==> src/rtl/fp_pkg.sv <==
// Shared constants and FSM encoding for the FP adder significand alignment stage.
package fp_pkg;

    localparam int FP_EXP_W     = 11;
    localparam int FP_MANT_W    = 53;
    localparam int FP_GRS_W     = 3;
    localparam int FP_SAT_LIMIT = FP_MANT_W + FP_GRS_W;

    typedef enum logic [1:0] {
        ST_IDLE  = 2'd0,
        ST_SHIFT = 2'd1,
        ST_DONE  = 2'd2
    } align_state_t;

endpackage

==> src/rtl/fp_sticky_rshift.sv <==
// Combinational right shift by amt (0..W) that folds every shifted-out bit into the LSB as sticky.
module fp_sticky_rshift #(
    parameter int W  = 56,
    parameter int SW = 6
) (
    input  logic [W-1:0]  din,
    input  logic [SW-1:0] amt,
    output logic [W-1:0]  dout
);

    logic [W-1:0] shifted;
    logic         lost;

    always_comb begin
        shifted = din >> amt;
        lost    = 1'b0;
        for (int i = 0; i < W; i++) begin
            if (i < int'(amt)) begin
                lost = lost | din[i];
            end
        end
        dout = {shifted[W-1:1], shifted[0] | lost};
    end

endmodule

==> src/rtl/fp_align_shifter.sv <==
// Significand alignment: picks the larger-exponent operand and right-shifts the other with G/R/S.
// Define FP_ALIGN_BARREL_EN for a single-cycle full barrel shift instead of STEP bits per cycle.
module fp_align_shifter
    import fp_pkg::*;
#(
    parameter int EXP_W  = FP_EXP_W,
    parameter int MANT_W = FP_MANT_W,
    parameter int STEP   = 8
) (
    input  logic                       clk,
    input  logic                       rst,
    input  logic                       in_valid,
    output logic                       in_ready,
    input  logic [EXP_W-1:0]           exp_a,
    input  logic [EXP_W-1:0]           exp_b,
    input  logic [MANT_W-1:0]          mant_a,
    input  logic [MANT_W-1:0]          mant_b,
    input  logic [EXP_W-1:0]           diff,
    input  logic                       slt,
    input  logic                       ovfl,
    output logic                       out_valid,
    input  logic                       out_ready,
    output logic [EXP_W-1:0]           exp_out,
    output logic [MANT_W-1:0]          big_mant,
    output logic [MANT_W+FP_GRS_W-1:0] small_aligned,
    output logic                       swapped
);

    localparam int AW    = MANT_W + FP_GRS_W;
    localparam int REM_W = $clog2(AW + 1);
    localparam logic [REM_W-1:0] SAT_R = REM_W'(AW);
    localparam logic [EXP_W-1:0] SAT_E = EXP_W'(AW);

    // Handshake: a transfer happens on any edge where valid and ready are both high;
    // the result is held unchanged from out_valid rising until out_valid & out_ready.
    align_state_t state_q, state_d;

    logic              accept;
    logic [MANT_W-1:0] small_sel, big_sel;
    logic [EXP_W-1:0]  exp_sel;
    logic [REM_W-1:0]  rem_init;
    logic [AW-1:0]     w_q, sh_in, sh_out;
    logic [REM_W-1:0]  sh_amt;
    logic              start_shift, shift_last;

    logic [EXP_W-1:0]  exp_q;
    logic [MANT_W-1:0] big_q;
    logic              swapped_q;

    assign accept = in_valid && (state_q == ST_IDLE);

    always_comb begin
        small_sel = slt ? mant_a : mant_b;
        big_sel   = slt ? mant_b : mant_a;
        exp_sel   = slt ? exp_b  : exp_a;
        if (ovfl || (diff > SAT_E)) begin
            rem_init = SAT_R;
        end else begin
            rem_init = diff[REM_W-1:0];
        end
    end

`ifdef FP_ALIGN_BARREL_EN
    assign sh_in       = {small_sel, {FP_GRS_W{1'b0}}};
    assign sh_amt      = rem_init;
    assign start_shift = 1'b0;
    assign shift_last  = 1'b1;
`else
    localparam logic [REM_W-1:0] STEP_R = REM_W'(STEP);

    logic [REM_W-1:0] rem_q, step_amt, rem_left;

    assign step_amt    = (rem_q < STEP_R) ? rem_q : STEP_R;
    assign rem_left    = rem_q - step_amt;
    assign sh_in       = w_q;
    assign sh_amt      = step_amt;
    assign start_shift = (rem_init != '0);
    assign shift_last  = (rem_left == '0);

    always_ff @(posedge clk) begin
        if (rst) begin
            rem_q <= '0;
        end else if (accept) begin
            rem_q <= rem_init;
        end else if (state_q == ST_SHIFT) begin
            rem_q <= rem_left;
        end
    end
`endif

    fp_sticky_rshift #(
        .W  (AW),
        .SW (REM_W)
    ) u_shift (
        .din  (sh_in),
        .amt  (sh_amt),
        .dout (sh_out)
    );

    always_ff @(posedge clk) begin
        if (rst) begin
            state_q <= ST_IDLE;
        end else begin
            state_q <= state_d;
        end
    end

    always_comb begin
        state_d = state_q;
        case (state_q)
            ST_IDLE: begin
                if (in_valid) begin
                    state_d = start_shift ? ST_SHIFT : ST_DONE;
                end
            end
            ST_SHIFT: begin
                if (shift_last) begin
                    state_d = ST_DONE;
                end
            end
            ST_DONE: begin
                if (out_ready) begin
                    state_d = ST_IDLE;
                end
            end
            default: state_d = ST_IDLE;
        endcase
    end

    always_comb begin
        in_ready  = (state_q == ST_IDLE);
        out_valid = (state_q == ST_DONE);
    end

    // Operands are captured only on accept, so port changes later have no effect.
    always_ff @(posedge clk) begin
        if (rst) begin
            exp_q     <= '0;
            big_q     <= '0;
            swapped_q <= 1'b0;
            w_q       <= '0;
        end else if (accept) begin
            exp_q     <= exp_sel;
            big_q     <= big_sel;
            swapped_q <= slt;
`ifdef FP_ALIGN_BARREL_EN
            w_q       <= sh_out;
`else
            w_q       <= {small_sel, {FP_GRS_W{1'b0}}};
`endif
        end else if (state_q == ST_SHIFT) begin
            w_q <= sh_out;
        end
    end

    assign exp_out       = exp_q;
    assign big_mant      = big_q;
    assign small_aligned = w_q;
    assign swapped       = swapped_q;

endmodule

==> config.mk <==
export PLATFORM = asap7
export DESIGN_NAME = fp_align_shifter
export DESIGN_NICKNAME = d
export VERILOG_FILES = /design/src/rtl/fp_pkg.sv /design/src/rtl/fp_sticky_rshift.sv /design/src/rtl/fp_align_shifter.sv
export SDC_FILE = /design/constraint.sdc
export NUM_CORES = 1
export LEC_CHECK = 0
export BUFFER_PORTS_ARGS = -buffer_cell BUFx4_ASAP7_75t_R
export CAP_MARGIN = 20
export CELL_PAD_IN_SITES_DETAIL_PLACEMENT = 1
export CELL_PAD_IN_SITES_GLOBAL_PLACEMENT = 1
export CORE_MARGIN = 1.2
export CORE_UTILIZATION = 46
export CORNER = TC
export DETAILED_ROUTE_END_ITERATION = 8
export GPL_TIMING_DRIVEN = 0
export PLACE_DENSITY_LB_ADDON = 0.1
export SETUP_SLACK_MARGIN = 2.0
export SKIP_CTS_REPAIR_TIMING = 1
export SYNTH_ARGS = -nofsm -noshare
export SYNTH_HDL_FRONTEND = slang
export SYNTH_SLANG_ARGS = --single-unit
==> constraint.sdc <==
# times in ps, capacitances in fF
create_clock -name clk -period 690 [get_ports clk]
set_input_delay 69 -clock clk [delete_from_list [all_inputs] [get_ports clk]]
set_output_delay 69 -clock clk [all_outputs]
set_load 2 [all_outputs]
==> impl_metrics.toml, run 1 <==
[clock_tree]
clock_sinks = 129
clk_path_buf_depth = 2
htree_levels = 4
cts_root_buffer = "BUFx4"
tritoncts = "built"
cts-buffers-inserted = 17
clk_latency_ps = 89
cts.clk_slew.worst_paths_ps = 15

[critical_path]
cp_common_cell = "BUFx3"
end_kind = "flop"
critPathKind = "reg -> reg"
cp.buffers_inverters = 3
crit_required_ps = 768
worstPathCellList = "AND3x4 -> BUFx3 -> BUFx3 -> NAND2x1 -> BUFx2 -> OA22x2 -> AOI221x1"
critical_path.top_delay_family = "buffers and inverters"
r2r_slack_ps = 331
worstPathMaxFanout = 10
cpMaxStageDelayCell = "DFFHQNx1"
critPathArrivalTime_ps = 437
critical-path-max-stage-delay_ps = 70
start_kind = "flop"

[yosys]
synth-seq-cells = 129
ys_seq_area_share_pct = 25.2
async_flop_share_pct = 0
yosysTopAreaCellShare_pct = 25.2
ys_top_cells_by_count = "AO21x1, INVx1, DFFHQNx1"
syn_inst = 1309
synth_top_cell_by_area = "DFFHQNx1"
synth_area_per_cell_sq_um = 0.114
synth_area_sq_um = 150
yosysUniqueCellTypes = 40
ys_warn_count = 1
post-synth-top-count-cell = "AO21x1"
syn-num-nets = 1454
synth_area_leaders = "DFFHQNx1, AO21x1, OA21x2"
ys.flop_type = "DFFHQNx1"

[sta]
clock_skew_ps = 6.43
hold_viol = 0
timing.fmax_ghz = 2.78
slew_headroom_pct = 64.8
rsz0062_at_grt = "false"
period_minus_slack_ps = 359
report.final.setup_viol = 0
tightest_slew_ps = 113
whs_ps = 21.2
setup_tns_ps = 0
fin_crit_sh_pct = 52.1
drv_slew = 0

[power_and_ir_drop]
power_uw = 878
p_leak_nw = 189
ir_drop_uv = 1740
powerDensity_nw_per_um2 = 4670

[drt]
num_vias = 15416
routed_via_density = 8.86
routed_wl_um = 6180
dr.pass1.iters = 4
ant_nets = 0
wl_per_cell_um = 3.55
drc = 0
drtIter0Drc = 378

[floorplan]
rows = 66
die_area_sq_um = 417
start_util_pct = 46.7
die_y_um = 20.4
coreArea_sq_um = 320
fp.dieW_um = 20.4
pin_count = 268

[global_route]
grt_pass1_wl_um = 8580
grtUsageTotal_pct = 17.3
grt_max_degree = 17
grt_pass1_vias = 14066
grt_overflow = 0

[outcome]
status = "completed"

[place]
place_congestion = 0.688
portBuffers = 266
dp_hpwl_um = 4730
dp_cells = 1707

[final_layout]
finalNetCount = 1739
area_growth_pct = 25.6
final_cell_count_no_fill = 1739
antenna_cells = 0
drive_gt1_share_pct = 51.5

[hold_path]
holdCritPathClass = "in -> reg"

[job]
drv_cap = 0
final timing paths:
| path | from | end | cells past startpoint |
|---|---|---|---|
| worst min register to register | big_mant[23]$_SDFFE_PP0P_ | big_mant[23]$_SDFFE_PP0P_ | 1 |
| worst max-delay path | rem_q[3]$_SDFFE_PP0P_ | small_aligned[15]$_SDFFE_PP0P_ | 7 |
| worst min-delay path | diff[5] | rem_q[5]$_SDFFE_PP0P_ | 2 |
| worst max register to register | rem_q[3]$_SDFFE_PP0P_ | small_aligned[15]$_SDFFE_PP0P_ | 7 |
stage by stage:
step / utilization (%) / cell area, sq um / setup WS (ps)
global placement: 56.3 / 181 / 340
detailed placement: 56.3 / 181 / 340
global route: 58.6 / 188 / 329
finish: 58.6 / 188 / 331
floorplan: - / 150 / 389
CTS: 58.6 / 188 / 342
cells by family after synthesis:
logic type             after synthesis  synth area share [%]
and+or+nand+nor                    365                  21.9
AOI/OAI and AO/OA                  556                  42.5
DFF                                129                  25.2
buffers and inverters              259                  10.5
where the power goes:
group | switching [mW] | internal, mW
Combinational | 0.153 | 0.149
Clock | 0.104 | 0.208
Sequential | 0.0147 | 0.250
Total | 0.271 | 0.607
registers in the layout (all words and copies together), names as in the netlist:
name	cells
rem_q	6
small_aligned	56
exp_out	11
big_mant	53
state_q	2
swapped	1
metal layers:
metal / vias to the layer above / share of wire, % / routed length (um) / global-route usage (%)
M4: 373 / 15 / 953 / 7.97
M7: - / 0 / 0 / 0
M6: 0 / 0.18 / 11 / 0
M5: 20 / 7.4 / 456 / 7.75
M3: 1659 / 45 / 2770 / 33.6
M1: 5248 / - / - / -
M2: 8116 / 32 / 1990 / 35.7
area by class of cell:
cell class | count | area (sq um)
clock buffer | 28 | 6.65
tap | 132 | 3.85
sequential | 129 | 37.6
clock inverter | 4 | 0.569
multi-input combinational | 921 | 96.2
buffer | 122 | 9.64
timing repair buffer | 266 | 27.1
inverter | 137 | 6.01
fill | 2512 | 133
cells in the final DEF, fill, tap and decap left out, types with 45 or more instances in the layout:
| cell | synthesis | layout |
|---|---|---|
| BUFx4 | 0 | 267 |
| AO21x1 | 185 | 185 |
| INVx1 | 136 | 136 |
| DFFHQNx1 | 129 | 129 |
| AND2x2 | 116 | 116 |
| OA21x2 | 106 | 106 |
| BUFx2 | 99 | 100 |
| OA211x2 | 89 | 89 |
| AND3x1 | 69 | 69 |
| OR2x2 | 66 | 66 |
| OR3x1 | 45 | 45 |
Note: power is estimated with default switching activity, not from simulation.
==> inputs of run 2 (changes only) <==
--- a/config.mk
+++ b/config.mk
@@ -5,12 +5,13 @@
 export SDC_FILE = /design/constraint.sdc
 export NUM_CORES = 1
 export LEC_CHECK = 0
+export ABC_AREA = 1
 export BUFFER_PORTS_ARGS = -buffer_cell BUFx4_ASAP7_75t_R
 export CAP_MARGIN = 20
 export CELL_PAD_IN_SITES_DETAIL_PLACEMENT = 1
 export CELL_PAD_IN_SITES_GLOBAL_PLACEMENT = 1
 export CORE_MARGIN = 1.2
-export CORE_UTILIZATION = 46
+export CORE_UTILIZATION = 39
 export CORNER = TC
 export DETAILED_ROUTE_END_ITERATION = 8
 export GPL_TIMING_DRIVEN = 0
==> constraint.sdc (replaced) <==
# times in ps, capacitances in fF
create_clock -name clk -period 310 [get_ports clk]
set_input_delay 31 -clock clk [delete_from_list [all_inputs] [get_ports clk]]
set_output_delay 31 -clock clk [all_outputs]
set_load 2 [all_outputs]
==> run 2 against run 1 <==
  * The run now ends with negative setup slack unresolved
  * Sequential share of layout area down 2.8 points
  * Count of clock-buffer cells in the layout decreased by 3
  * Utilization fell by 6.2 points
  * Largest cell class unchanged
  * Largest power group is now combinational logic
==> impl_metrics.toml, run 2 <==
[yosys]
ys_warn_count = 1
synth_top_cell_by_area = "DFFHQNx1"
synth_area_per_cell_sq_um = 0.113
yosysUniqueCellTypes = 31
syn-num-nets = 1617
ys_seq_area_share_pct = 22.6
synth-seq-cells = 129
synth_area_sq_um = 166
async_flop_share_pct = 0
syn_inst = 1472
ys.flop_type = "DFFHQNx1"
post-synth-top-count-cell = "OA21x2"
ys_top_cells_by_count = "OA21x2, AOI21x1, OAI21x1"
yosysTopAreaCellShare_pct = 22.6
synth_area_leaders = "DFFHQNx1, AOI21x1, OA21x2"

[global_route]
grtUsageTotal_pct = 13.9
grt_pass1_vias = 13775
grt_overflow = 0
grt_pass1_wl_um = 8720
grt_max_degree = 17

[drt]
wl_m2_um = 2470
highest-signal-layer = "M6"
m4RoutedLength_um = 680
num_vias = 15874
dr.pass1.iters = 4
ant_nets = 0
routed_via_density = 7.82
dr_wl_m3_um = 3020
drc = 0
drtIter0Drc = 215
routed_wl_um = 6430
wl_per_cell_um = 3.17

[clock_tree]
clk_path_buf_depth = 2
clk_latency_ps = 92
htree_levels = 4
cts-buffers-inserted = 17
cts_root_buffer = "BUFx4"
clock_sinks = 129
cts.clk_slew.worst_paths_ps = 15
tritoncts = "built"

[place]
place_congestion = 0.609
dp_hpwl_um = 4950
place_area_sq_um = 198
portBuffers = 266

[critical_path]
critPathArrivalTime_ps = 399
critPathKind = "reg -> reg"
end_kind = "flop"
start_kind = "flop"
crit_required_ps = 392
worstPathMaxFanout = 8

[power_and_ir_drop]
powerDensity_nw_per_um2 = 9140
p_leak_nw = 213
ir_drop_uv = 4220

[sta]
hold_viol = 0
whs_ps = 5.76
report.final.setup_viol = 20
layout_setup_ws_ps = -7.69
tightest_slew_ps = 90.0
clock_skew_ps = 6.19
timing.fmax_ghz = 3.15
rsz0062_at_grt = "true"
fin_crit_sh_pct = 102
period_minus_slack_ps = 318
slew_headroom_pct = 71.9
drv_slew = 0

[final_layout]
antenna_cells = 0
final_area_sq_um = 218
finalNetCount = 2012
area_growth_pct = 31.3
drive_gt1_share_pct = 46.7
multi_input_area_sq_um = 116
seq_area_sq_um = 37.7
final_common_cell = "BUFx4"
largest_reg_flops = 56
final_util_pct = 52.4
layout_common_cells = "BUFx4, OA21x2, AOI21x1, OAI21x1, BUFx2"
fillers = 3144

[floorplan]
pin_count = 268
die_area_sq_um = 531
fp.dieW_um = 23.0
start_util_pct = 39.9
die_y_um = 23.0
coreArea_sq_um = 417
rows = 75

[hold_path]
holdCritPathClass = "in -> reg"

[outcome]
status = "complete, but fails checks"
violations = "negative setup slack"

[job]
drv_cap = 0
[run 2: cell types whose count changed after synthesis, sizes merged, moves of 43 or more]
| cell | change |
|---|---|
| AOI21 | +167 |
| OAI21 | +139 |
| NAND2 | +99 |
| OA21 | +85 |
| OA211 | -72 |
| NOR2 | +58 |
| AND3 | -55 |
| AO21 | -52 |
| OR2 | -50 |
| NAND3 | +47 |
| AND2 | -43 |
[run 2: power breakdown]
part	switching, mW	internal (mW)	total, mW
Sequential	0.0216	0.563	0.584
Combinational	0.498	0.382	0.880
Clock	0.218	0.312	0.531
Total	0.738	1.26	2.00
[run 2: cell type report]
class / instances / share of cell area (%)
clock buffers: 25 / 2.14
flip-flops and latches: 129 / 17.2
well taps: 150 / 2.00
clock inverters: 6 / 0.227
multi-input cells: 1075 / 53.0
repair buffers: 376 / 16.8
inverters: 150 / 3.06
plain buffers: 118 / 5.49
[run 2: worst paths after layout]
path              slack, ps                 startpoint                        endpoint  depth (start not counted)
setup / recovery         -8      rem_q[4]$_SDFFE_PP0P_  small_aligned[31]$_SDFFE_PP0P_                          9
hold / removal            6                    diff[1]           rem_q[1]$_SDFFE_PP0P_                          5
setup reg to reg         -8      rem_q[4]$_SDFFE_PP0P_  small_aligned[31]$_SDFFE_PP0P_                          9
hold reg to reg          68  big_mant[35]$_SDFFE_PP0P_       big_mant[35]$_SDFFE_PP0P_                          2
[run 2: logic make-up (layout without fill, tap and decap cells)]
logic type | after synthesis | after routing | synth area share (%)
flip-flops | 129 | 129 | 22.6
buffers and inverters | 268 | 675 | 9.79
AO/OA/AOI/OAI | 685 | 685 | 44.1
AND/OR/NAND/NOR | 390 | 390 | 23.4
[run 2: stage by stage]
stage          instances  TNS (ps)  worst slack [ps]  power (mW)
2_1_floorplan       1472         0              9.14        1.15
3_3_place_gp        1888     -1372             -30.7        1.39
3_5_place_dp        1888     -1653             -31.2        1.39
4_1_cts             1919     -1699             -35.7        1.92
5_1_grt             2029      -294             -13.8        2.05
6_report            2029     -64.9             -7.69        2.00
[run 2: per-layer routing]
layer | GRT usage (%) | vias to the layer above
M1 | - | 5741
M2 | 31.5 | 8770
M3 | 27.0 | 1133
M4 | 4.75 | 228
M5 | 4.40 | 2
M6 | 0.0929 | 0
M7 | 0 | -
[run 2: worst max-delay path, cell delays in order, from the launching register on]
cell      delay [ps]
DFFHQNx2          75
NAND2x2           27
NOR2x2            30
BUFx12f           32
BUFx12f           21
NAND3x2           24
AOI21x1           22
OR3x1             39
NAND2x1           18
AOI21x1           11
==> inputs of run 3 (changes only) <==
--- a/config.mk
+++ b/config.mk
@@ -5,13 +5,13 @@
 export SDC_FILE = /design/constraint.sdc
 export NUM_CORES = 1
 export LEC_CHECK = 0
-export ABC_AREA = 1
-export BUFFER_PORTS_ARGS = -buffer_cell BUFx4_ASAP7_75t_R
+export BUFFER_PORTS_ARGS = -buffer_cell BUFx2_ASAP7_75t_R
 export CAP_MARGIN = 20
 export CELL_PAD_IN_SITES_DETAIL_PLACEMENT = 1
 export CELL_PAD_IN_SITES_GLOBAL_PLACEMENT = 1
+export CORE_ASPECT_RATIO = 0.5
 export CORE_MARGIN = 1.2
-export CORE_UTILIZATION = 39
+export CORE_UTILIZATION = 38
 export CORNER = TC
 export DETAILED_ROUTE_END_ITERATION = 8
 export GPL_TIMING_DRIVEN = 0
==> run 3 against run 2 <==
  * The flow finishes with violations (negative hold slack, negative setup slack)
  * Hold slack got worse by 5.8 ps
  * Utilization fell by 3.4 points
  * Sequential power rose by 1%
  * First-iteration DRC count rose by 72%
  * Sequential cell count did not move
  * Sequential share of layout area rose by 2.7 points
  * Die area fell by 5.8%
  * Non-clock buffer count fell by 37
  * Power rose by 3.0%
  * Critical endpoint is now small_aligned[12]$_SDFFE_PP0P_
==> impl_metrics.toml, run 3 (synthesis gave the netlist of run 1 again) <==
[sta]
layout_setup_ws_ps = -14.2
drv_slew = 0
tightest_slew_ps = 110
slew_headroom_pct = 65.7
clock_skew_ps = 9.22
fin_crit_sh_pct = 105
whs_ps = -0.0513
report.final.setup_viol = 42
hold_viol = 1
rsz0062_at_grt = "true"
timing.fmax_ghz = 3.08
period_minus_slack_ps = 324

[clock_tree]
cts-buffers-inserted = 17
cts.clk_slew.worst_paths_ps = 14
tritoncts = "built"
htree_levels = 4
clk_latency_ps = 83
cts_root_buffer = "BUFx8"
clock_sinks = 129
clk_path_buf_depth = 2

[hold_path]
hold_depth = 3
min_to = "big_mant[52]$_SDFFE_PP0P_"
holdCritPathClass = "in -> reg"
hold_path.startpoint = "mant_a[52]"

[final_layout]
fillers = 2815
drive_gt1_share_pct = 54.5
area_growth_pct = 26.3
largest_reg_flops = 56
finalNetCount = 1809
final_common_cell = "BUFx2"
antenna_cells = 0
layout_common_cells = "BUFx2, AO21x1, INVx1, DFFHQNx1, AND2x2"
final_area_sq_um = 189

[power_and_ir_drop]
p_leak_nw = 188
ir_drop_uv = 5780
power_mw = 2.06
power_frac_seq_pct = 28.8
internal-power_mw = 1.40
p_comb_share_pct = 32.5
swShare_pct = 31.8
powerDensity_nw_per_um2 = 10900
clkPwrFrac_pct = 38.7
switchingPower_uw = 653

[floorplan]
die_area_sq_um = 500
pin_count = 268
rows = 51
fp.dieW_um = 30.5
die_y_um = 16.4
coreArea_sq_um = 385
start_util_pct = 38.8

[critical_path]
cpMaxStageDelayCell = "DFFHQNx2"
worstPathCellList = "AND3x4 -> BUFx3 -> BUFx6f -> OR3x1 -> BUFx4f -> OA211x2 -> OAI22x1"
critPathKind = "reg -> reg"
crit_required_ps = 370
end_kind = "flop"
r2r-start = "rem_q[5]$_SDFFE_PP0P_"
r2r-end = "small_aligned[12]$_SDFFE_PP0P_"
start_kind = "flop"
critical-path-max-stage-delay_ps = 71
critPathArrivalTime_ps = 385
worstPathMaxFanout = 10
reg2reg_depth = 7
r2r_slack_ps = -14
critical_path.top_delay_family = "buffers and inverters"
crit_cells = 7
cp.buffers_inverters = 3

[place]
pre_cts_ws_ps = -48.2
portBuffers = 266
dp_hpwl_um = 4990
place_congestion = 0.678
place_area_sq_um = 173

[outcome]
status = "complete, but fails checks"
violations = "negative hold slack, negative setup slack"

[drt]
num_vias = 15895
routed_wl_um = 6590
drc = 0
dr.pass1.iters = 6
drtIter0Drc = 370
ant_nets = 0
routed_via_density = 8.81
wl_per_cell_um = 3.66

[global_route]
grt_overflow = 0
grt_pass1_wl_um = 8850
grtUsageTotal_pct = 15.0
grt_max_degree = 17
grt_pass1_vias = 14065

[job]
drv_cap = 0
## run 3: layout make-up
type,instances,area [sq um],area share [%]
sequential,129,37.7,20.0
inverter,137,6.05,3.20
tap,128,3.73,1.98
clock buffer,24,7.49,3.97
timing repair buffer,335,25.1,13.3
multi-input combinational,922,96.9,51.3
buffer,122,11.2,5.94
clock inverter,7,0.627,0.332
## run 3: power by group through the flow
stage               Sequential, mW  Combinational (mW)  Clock (mW)
floorplan                    0.596               0.447           0
global placement             0.604               0.618           0
detailed placement           0.604               0.621           0
CTS                          0.591               0.624       0.796
global route                 0.593               0.687       0.815
finish                       0.592               0.667       0.796
## run 3: how the worst max path moves through the flow
stage	from	end	slack, ps
6_report	rem_q[5]$_SDFFE_PP0P_	small_aligned[12]$_SDFFE_PP0P_	-14
5_1_grt	rem_q[4]$_SDFFE_PP0P_	small_aligned[50]$_SDFFE_PP0P_	-14
2_1_floorplan	rem_q[3]$_SDFFE_PP0P_	small_aligned[0]$_SDFFE_PP0P_	9
3_3_place_gp	rem_q[5]$_SDFFE_PP0P_	small_aligned[22]$_SDFFE_PP0P_	-47
4_1_cts	rem_q[3]$_SDFFE_PP0P_	small_aligned[21]$_SDFFE_PP0P_	-58
3_5_place_dp	rem_q[3]$_SDFFE_PP0P_	small_aligned[22]$_SDFFE_PP0P_	-48
## run 3: worst reg2reg max path, delay by kind of cell (launching register included)
family / cells / stage delay [ps]
buf+inv: 3 / 93
simple gates: 2 / 80
flops: 1 / 71
compound gates: 2 / 57
## run 3: metal layers
metal | routed length, um | vias up | track usage (%)
M7 | 1 | - | 0.0462
M5 | 271 | 12 | 3.93
M4 | 1030 | 305 | 7.58
M6 | 3 | 2 | 0.0245
M3 | 2880 | 1592 | 28.2
M1 | - | 5387 | -
M2 | 2400 | 8597 | 33.6
## run 3: stage by stage
| stage | util (%) | std cells | setup TNS [ps] |
|---|---|---|---|
| final | 49.0 | 1804 | -291 |
| after global routing | 49.0 | 1804 | -386 |
| after floorplan | - | 1309 | 0 |
| after global placement | 44.8 | 1703 | -1574 |
| after detailed placement | 44.8 | 1703 | -1828 |
| after CTS | 46.9 | 1734 | -2572 |
